File: src/rtl/arb_seq_counter.sv
// arb_seq_counter: table-driven sequence counter.
// The count sequence is read from a runtime-programmable table indexed by idx_o.
// Features: enable, up/down direction, wrap or one-shot mode, synchronous load,
// a programmable last index, and a registered terminal-count pulse.
//
// Ports:
//   clk_i       rising-edge clock
//   reset_i     asynchronous active-high reset
//   en_i        advance one step this cycle
//   dir_i       1 = forward (idx+1), 0 = backward (idx-1)
//   mode_i      0 = wrap, 1 = one-shot (stop at terminal)
//   load_i      synchronous jump to load_idx_i (priority over en_i)
//   load_idx_i  load target index, clamped to the last index
//   cfg_we_i    table write strobe
//   cfg_addr_i  table write address
//   cfg_data_i  table write data
//   len_we_i    last-index write strobe
//   len_data_i  new last index (sequence length minus 1)
//   counts_o    registered table[idx]
//   idx_o       current index
//   tc_o        one-cycle terminal pulse
//   done_o      one-shot finished, sticky until load or reset
module arb_seq_counter #(
    parameter int unsigned WIDTH = 4,
    parameter int unsigned IDX_W = 4
) (
    input  logic             clk_i,
    input  logic             reset_i,
    input  logic             en_i,
    input  logic             dir_i,
    input  logic             mode_i,
    input  logic             load_i,
    input  logic [IDX_W-1:0] load_idx_i,
    input  logic             cfg_we_i,
    input  logic [IDX_W-1:0] cfg_addr_i,
    input  logic [WIDTH-1:0] cfg_data_i,
    input  logic             len_we_i,
    input  logic [IDX_W-1:0] len_data_i,
    output logic [WIDTH-1:0] counts_o,
    output logic [IDX_W-1:0] idx_o,
    output logic             tc_o,
    output logic             done_o
);

    localparam int unsigned DEPTH = 2 ** IDX_W;

    logic [WIDTH-1:0] table_q [DEPTH];
    logic [IDX_W-1:0] last_q;
    logic [IDX_W-1:0] idx_q, idx_d;
    logic [WIDTH-1:0] counts_q, counts_d;
    logic             tc_q, tc_d;
    logic             done_q, done_d;

    logic step;
    logic at_term;

    assign step    = en_i & ~load_i & ~done_q;
    // idx may sit above last after a length write; forward treats that as terminal.
    assign at_term = dir_i ? (idx_q >= last_q) : (idx_q == '0);

    always_comb begin
        idx_d  = idx_q;
        done_d = done_q;
        tc_d   = 1'b0;

        if (load_i) begin
            idx_d  = (load_idx_i > last_q) ? last_q : load_idx_i;
            done_d = 1'b0;
        end else if (step) begin
            if (at_term && mode_i) begin
                // Blocked one-shot step: hold idx, flag completion once.
                done_d = 1'b1;
                tc_d   = 1'b1;
            end else if (at_term) begin
                // Wrap back to the start; not a terminal arrival.
                idx_d = dir_i ? '0 : last_q;
            end else begin
                idx_d = dir_i ? idx_q + IDX_W'(1) : idx_q - IDX_W'(1);
                tc_d  = dir_i ? (idx_d >= last_q) : (idx_d == '0);
            end
        end

        // Write-first bypass keeps counts consistent with the landing index.
        if (cfg_we_i && (cfg_addr_i == idx_d)) begin
            counts_d = cfg_data_i;
        end else begin
            counts_d = table_q[idx_d];
        end
    end

    always_ff @(posedge clk_i or posedge reset_i) begin
        if (reset_i) begin
            for (int i = 0; i < DEPTH; i++) begin
                table_q[i] <= WIDTH'(i);
            end
            last_q   <= IDX_W'(DEPTH - 1);
            idx_q    <= '0;
            counts_q <= '0;
            tc_q     <= 1'b0;
            done_q   <= 1'b0;
        end else begin
            if (cfg_we_i) begin
                table_q[cfg_addr_i] <= cfg_data_i;
            end
            if (len_we_i) begin
                last_q <= len_data_i;
            end
            idx_q    <= idx_d;
            counts_q <= counts_d;
            tc_q     <= tc_d;
            done_q   <= done_d;
        end
    end

    assign counts_o = counts_q;
    assign idx_o    = idx_q;
    assign tc_o     = tc_q;
    assign done_o   = done_q;

endmodule
File: config.mk
export PLATFORM = ihp-sg13g2
export DESIGN_NAME = arb_seq_counter
export DESIGN_NICKNAME = d
export VERILOG_FILES = /design/src/rtl/arb_seq_counter.sv
export SDC_FILE = /design/constraint.sdc
export NUM_CORES = 1
export LEC_CHECK = 0
export BUFFER_PORTS_ARGS = -buffer_cell sg13g2_buf_2
export CORE_MARGIN = 25
export CORE_UTILIZATION = 25
export CTS_BUF_LIST = sg13g2_buf_2
export DETAILED_ROUTE_END_ITERATION = 12
export SETUP_SLACK_MARGIN = 0.15
export SLEW_MARGIN = 20
export SYNTH_ARGS = -nofsm -noshare
export SYNTH_HDL_FRONTEND = slang
export SYNTH_SLANG_ARGS = --single-unit
export TNS_END_PERCENT = 30
File: constraint.sdc
create_clock -name clk_i -period 2.1 [get_ports clk_i]
set_clock_uncertainty 0.15 [all_clocks]
set_input_delay 0.315 -clock clk_i [delete_from_list [all_inputs] [get_ports clk_i]]
set_output_delay 0.315 -clock clk_i [all_outputs]
set_load 0.05 [all_outputs]
==> results.tsv, run 1 <==
metric	value	unit
worstMarginPinSlew	417	ps
htreeDepth	4	
port_buffers	33	
required	2180	ps
syn_inst	415	
antenna-diode-count	0	
synth_fp_nets	439	
syn-cell-area	0.00791	mm2
final_layout_size_suffix_gt1_frac	0.158	
period_needed	2070	ps
status	finished with violations	
drv_fanout	1	
ys_seq_area_frac	0.483	
grt_max_degree	17	
tapCellCount	0	
report.final.slew_viol_count	0	
r2r_start	idx_o[1]$_DFF_PP0_	
antenna_found_initial	0	
timing.fmax	0.484	GHz
dieArea	0.0519	mm2
cp-end-kind	register	
clock_latency	340	ps
powerDensity	480	mW/mm2
finalSetupViolations	0	
numCtsBuffers	17	
worstRegToRegCells	12	
dp_hpwl	12600	um
r2r_end	counts_o[1]$_DFF_PP0_	
core.rowCount	46	
yosysUniqueCellTypes	34	
cap_violations	0	
violations	fanout limit	
syn_area_per_cell	19.1	um2
grt_pass1_vias	3432	
cts_tree	built	
ys_seq_elements	78	
hold_class	in -> reg	
place_congestion	0.508	
critPathKind	reg -> reg	
grt-ovfl-total	0	
syn_to_final_growth	8.42	%
wl_per_cell	32.0	um
grt_pass1_wl	24100	um
final_common_cell	dfrbpq_1	
timing.final.crit_share	0.984	
via_count	3393	
crit_arrival	2150	ps
initial_core_util	0.257	
core	0.0308	mm2
ys.flop_type	dfrbpq_1	
drt-initial-drc-count	200	
finalWirelength	16000	um
io_pins	34	
drt_pre_antenna_iters	4	
hold_start	cfg_data_i[0]	
whs_endpoint	table_q[48]$_DFFE_PP1P_	
fp.dieH	228	um
p_leak	1.43	uW
slew_headroom	0.834	
route.detailed.drc	0	
grtUsageTotal	0.0416	
cts.path.max_buffers	2	
min_path_cells	2	
cp-start-kind	register	
worst_ir_drop_vdd	5310	uV
synth_top_area_share	0.483	
postPlaceCellArea	0.00817	mm2
synth_area_leaders	dfrbpq_1 48%, mux2_1 12%, mux4_1 6.7%	
viasPerCell	6.77	
synth.largest_area_cell	dfrbpq_1	
clk_pin_slew	70	ps
hold_viol	0	
r2r_setup_slack	30	ps
utilization	0.278	
post-route-cell-area	0.00858	mm2
antenna_left	0	
crit_path_max_fanout	8	
final_nets	525	
rsz0062_at_grt	yes	
cts.sinks	78	
ys_warn_count	1	
die_x	228	um
root_buffer	buf_2	
layout_common_cells	75 x dfrbpq_1, 61 x buf_2, 54 x mux2_1	
==> Yosys cell counts (all sizes together), types with 3 or more instances <==
cell    instances
buf            35
nand2          31
o21ai          38
xnor2           3
nand3           5
nor2           27
nand3b          3
nor3            8
a21o            3
nor2b           6
mux4           14
and2           15
inv            37
xor2            3
dfrbpq         78
and3            3
nand2b          4
or2             6
a22oi          11
a221oi          5
a21oi          18
mux2           54
==> through the flow <==
stage	cells	TNS, ps	total power, uW	hold slack [ps]	worst slack [ps]
3_3_place_gp	468	-44.8	3590	121	-27.0
2_1_floorplan	415	-426	3380	112	-154
5_1_grt	501	-142	4280	4.57	-57.6
3_5_place_dp	468	-118	3620	128	-53.1
6_report	501	0	4110	33.6	32.6
4_1_cts	496	0	4110	7.40	68.6
==> per-layer routing <==
metal   track usage  part of all wire  wire length [um]  vias up
Metal5            0                 0                 0        -
Metal2        0.102              0.52              8370     1640
Metal4      0.00119             0.033               521        0
Metal1            -                 -                 -     1668
Metal3       0.0670              0.45              7140       85
==> final cells by class <==
| cell class | count | area (um2) |
|---|---|---|
| Clock buffer | 17 | 154 |
| Timing Repair Buffer | 102 | 1010 |
| Inverter | 37 | 218 |
| Multi-Input combinational cell | 265 | 3350 |
| Sequential cell | 78 | 3830 |
| Fill cell | 2081 | 22200 |
| Clock inverter | 2 | 10.9 |
==> worst max-delay path by stage <==
stage | startpoint | to | slack (ps) | cells after the start
after detailed placement | load_idx_i[3] | counts_o[1]$_DFF_PP0_ | -50 | 13
after CTS | idx_o[1]$_DFF_PP0_ | counts_o[1]$_DFF_PP0_ | 70 | 12
after global placement | load_idx_i[3] | counts_o[3]$_DFF_PP0_ | -30 | 11
after floorplan | idx_o[1]$_DFF_PP0_ | counts_o[1]$_DFF_PP0_ | -150 | 16
after global routing | idx_o[1]$_DFF_PP0_ | counts_o[1]$_DFF_PP0_ | -60 | 12
final | idx_o[1]$_DFF_PP0_ | counts_o[1]$_DFF_PP0_ | 30 | 12
==> sequential cells by signal, summed over array words and instances, names as in the netlist <==
name and cells:
done_o 1, table_q 64, idx_o 4, last_q 4
counts_o 4, tc_o 1
==> worst max-delay path: stages (launching register included) <==
cell      delay [ps]
dfrbpq_2         210
or2_1            100
a221oi_1         190
a221oi_1         160
buf_2            120
or4_1            170
and2_2           130
inv_8             50
buf_4            120
a22oi_1          110
mux4_1           230
mux2_1           120
mux2_1           110
==> power by group <==
part	total, uW	internal, uW	switching, uW
sequential	2540	2420	122
clock	481	160	320
combinational	1090	555	532
==> timing repair <==
item	4_1_cts	5_1_grt
endpoints found under the setup margin	4	4
gates resized for setup	13	3
hold buffers	7	3
setup buffers	2	2
pin swaps	4	6
hold endpoints to repair	5	4
==> logic make-up (layout without fill, tap and decap cells) <==
logic type	Yosys count	after routing	synth area share
AOI/OAI and AO/OA	75	75	0.0933
xor gates and xnor gates	6	6	0.0110
buffers and inverters	72	158	0.0938
DFF	78	78	0.483
muxes	68	68	0.191
and+or+nand+nor	116	116	0.128
Note: power is estimated with default switching activity, not from simulation.
==> run 2: changes to the inputs <==
--- a/config.mk
+++ b/config.mk
@@ -5,6 +5,7 @@
 export SDC_FILE = /design/constraint.sdc
 export NUM_CORES = 1
 export LEC_CHECK = 0
+export ABC_AREA = 1
 export BUFFER_PORTS_ARGS = -buffer_cell sg13g2_buf_2
 export CORE_MARGIN = 25
 export CORE_UTILIZATION = 25
==> run 2 against run 1 <==
Net effect: clock-buffer cell count did not move; synthesized area rose by 0.50%; largest cell class unchanged; sequential share of layout area fell by 1.6 points; via count rose by 19%; power rose by 0.53%; the flow still finishes with violations (fanout limit).
==> results.tsv, run 2 <==
metric	value	unit	change
status	finished with violations		
violations	fanout limit		
timing.final.ws_setup	191	ps	+158 ps
core	0.0309	mm2	+0.27%
ys_warn_count	1		unchanged
dieArea	0.0521	mm2	+0.40%
route.detailed.drc	0		unchanged
clk_pin_slew	70	ps	about the same
timing.fmax	0.524	GHz	+8.3%
final_nets	691		+32%
initial_core_util	0.257		+0.000598
regMostFlops	table_q		
cp-end-kind	register		
syn_to_final_growth	12.0	%	
synth_fp_nets	584		+33%
slew_headroom	0.849		+0.0151
place_congestion	0.507		-0.35%
finalSetupViolations	0		unchanged
utilization	0.288		+0.0100
numCtsBuffers	17		unchanged
p_switching	1110	uW	+14%
grt_max_degree	17		unchanged
grt_pass1_wl	26400	um	+9.3%
internal_power	3020	uW	-3.8%
powerDensity	464	mW/mm2	-3.2%
antenna_left	0		unchanged
largest_reg_flops	64		unchanged
power_frac_clock	0.116		about the same
core.rowCount	46		unchanged
postPlaceCellArea	0.00841	mm2	+3.0%
synth_top_area_share	0.481		-0.00245
cts_tree	built		
die_x	228	um	+0.20%
wl_per_cell	25.6	um	-20%
grt_pass1_vias	4052		+18%
synth.most_common_cell	nand2_1		
dp_hpwl	13000	um	+3.2%
report.final.slew_viol_count	0		unchanged
yosysUniqueCellTypes	25		-26%
synth_area_leaders	dfrbpq_1 48%, nand2_1 12%, nand3_1 11%		
ys_seq_area_frac	0.481		-0.00245
stdcell_count	667		+33%
cts.sinks	78		unchanged
cts.path.max_buffers	2		unchanged
p_leak	1.40	uW	-1.7%
antenna_found_initial	0		unchanged
wl_metal3	8120	um	+14%
power_frac_seq	0.614		-0.005
crit_path_max_fanout	8		unchanged
post-route-cell-area	0.00891	mm2	+3.9%
hold_viol	0		unchanged
critPathKind	reg -> reg		
antenna-diode-count	0		unchanged
htreeDepth	4		unchanged
drt-initial-drc-count	212		+6.0%
rsz0062_at_grt	yes		
via_count	4021		+19%
grtUsageTotal	0.0439		+0.00227
drv_fanout	1		unchanged
swShare	0.269		+0.0326
io_pins	34		unchanged
dr_wl_metal4	588	um	+13%
port_buffers	33		unchanged
tapCellCount	0		unchanged
timing.final.crit_share	0.909		-0.0754
required	2160	ps	-20 ps
dp.cells	626		+34%
layout_common_cells	133 x nand2_1, 93 x nand3_1, 70 x dfrbpq_1		
viasPerCell	6.03		-11%
drt_pre_antenna_iters	4		unchanged
finalWirelength	17100	um	+6.4%
root_buffer	buf_2		
clock_latency	330	ps	about the same
crit_arrival	1970	ps	-180 ps
worst_ir_drop_vdd	4590	uV	-14%
total_power	4130	uW	+0.53%
final_common_cell	nand2_1		
wl_metal2	8350	um	-0.25%
post-place-ws	-7.41	ps	+45.7 ps
syn_area_per_cell	14.2	um2	-26%
ys_seq_elements	78		unchanged
ys.flop_type	dfrbpq_1		
syn_inst	560		+35%
pwr-share-comb	0.271		+0.007
period_needed	1910	ps	-158 ps
final_layout_size_suffix_gt1_frac	0.159		+0.00124
syn-cell-area	0.00795	mm2	+0.50%
fp.dieH	228	um	+0.20%
synth.largest_area_cell	dfrbpq_1		
hold_class	in -> reg		
worstMarginPinSlew	379	ps	-37.9 ps
cap_violations	0		unchanged
cp-start-kind	register		
synth_commonest_cells	135 x nand2_1, 93 x nand3_1, 78 x dfrbpq_1		
grt-ovfl-total	0		unchanged
-- run 2: area by class of cell --
| class | count | area (um2) |
|---|---|---|
| Clock buffer | 17 | 154 |
| Inverter | 44 | 261 |
| Timing Repair Buffer | 116 | 1090 |
| Sequential cell | 78 | 3840 |
| Multi-Input combinational cell | 410 | 3550 |
| Clock inverter | 2 | 10.9 |
| Fill cell | 2134 | 22000 |
-- run 2: path summary, 6_finish.rpt --
check                                               end               startpoint  cells after the start  slack (ps)
max in group asynchronous       table_q[29]$_DFFE_PP0P_                  reset_i                      4        1180
worst max-delay path              counts_o[1]$_DFF_PP0_    last_q[3]$_DFFE_PP1P_                     16         190
worst min register to register  table_q[55]$_DFFE_PP0P_  table_q[55]$_DFFE_PP0P_                      2         150
worst min-delay path                     tc_o$_DFF_PP0_                     en_i                      3          70
worst max register to register    counts_o[1]$_DFF_PP0_    last_q[3]$_DFFE_PP1P_                     16         190
min in group asynchronous       table_q[34]$_DFFE_PP1P_                  reset_i                      2          90
-- run 2: cells by family after synthesis --
group / Yosys count / share of synthesized area
DFF: 78 / 0.481
AOI/OAI and AO/OA: 91 / 0.105
buffers and inverters: 72 / 0.0758
xor gates and xnor gates: 10 / 0.0183
and+or+nand+nor: 309 / 0.321
-- run 2: metrics by stage --
stage / setup TNS, ps / hold WS (ps)
after floorplan: 0 / 116
after global placement: 0 / 125
after detailed placement: -7.41 / 129
after CTS: 0 / 7.44
after global routing: 0 / 24.0
final: 0 / 65.1
-- run 2: timing repair --
item,4_1_cts,5_1_grt
endpoints found under the setup margin,2,4
pin swaps,0,9
setup buffers,0,13
hold endpoints to repair,4,9
hold buffers,4,5
gates resized for setup,1,23
cloned,0,0
-- run 2: power groups by stage --
stage	registers [uW]	logic [uW]	clock network, uW
2_1_floorplan	2610	691	0
3_3_place_gp	2570	1040	0
3_5_place_dp	2570	1050	0
4_1_cts	2540	1060	492
5_1_grt	2560	1250	554
6_report	2540	1120	479
-- run 2: per-layer routing --
metal / up-vias / part of all wire / global-route usage
Metal3: 81 / 0.48 / 0.0777
Metal1: 2106 / - / -
Metal5: - / 0 / 0
Metal2: 1834 / 0.49 / 0.0992
Metal4: 0 / 0.034 / 0.000761
-- run 2: critical path, stage by stage (launching register included) --
cell and delay, ps:
dfrbpq_2 240, xnor2_1 120, nor2_1 120, nand2_2 80, nand2_2 60, nand3_1 70
nand3_1 90, buf_4 150, buf_2 140, buf_1 100, nand3_1 80, nand3_1 60
nand3_1 120, nand3_1 60, nand2_1 60, nand2_1 40, nand2_1 60
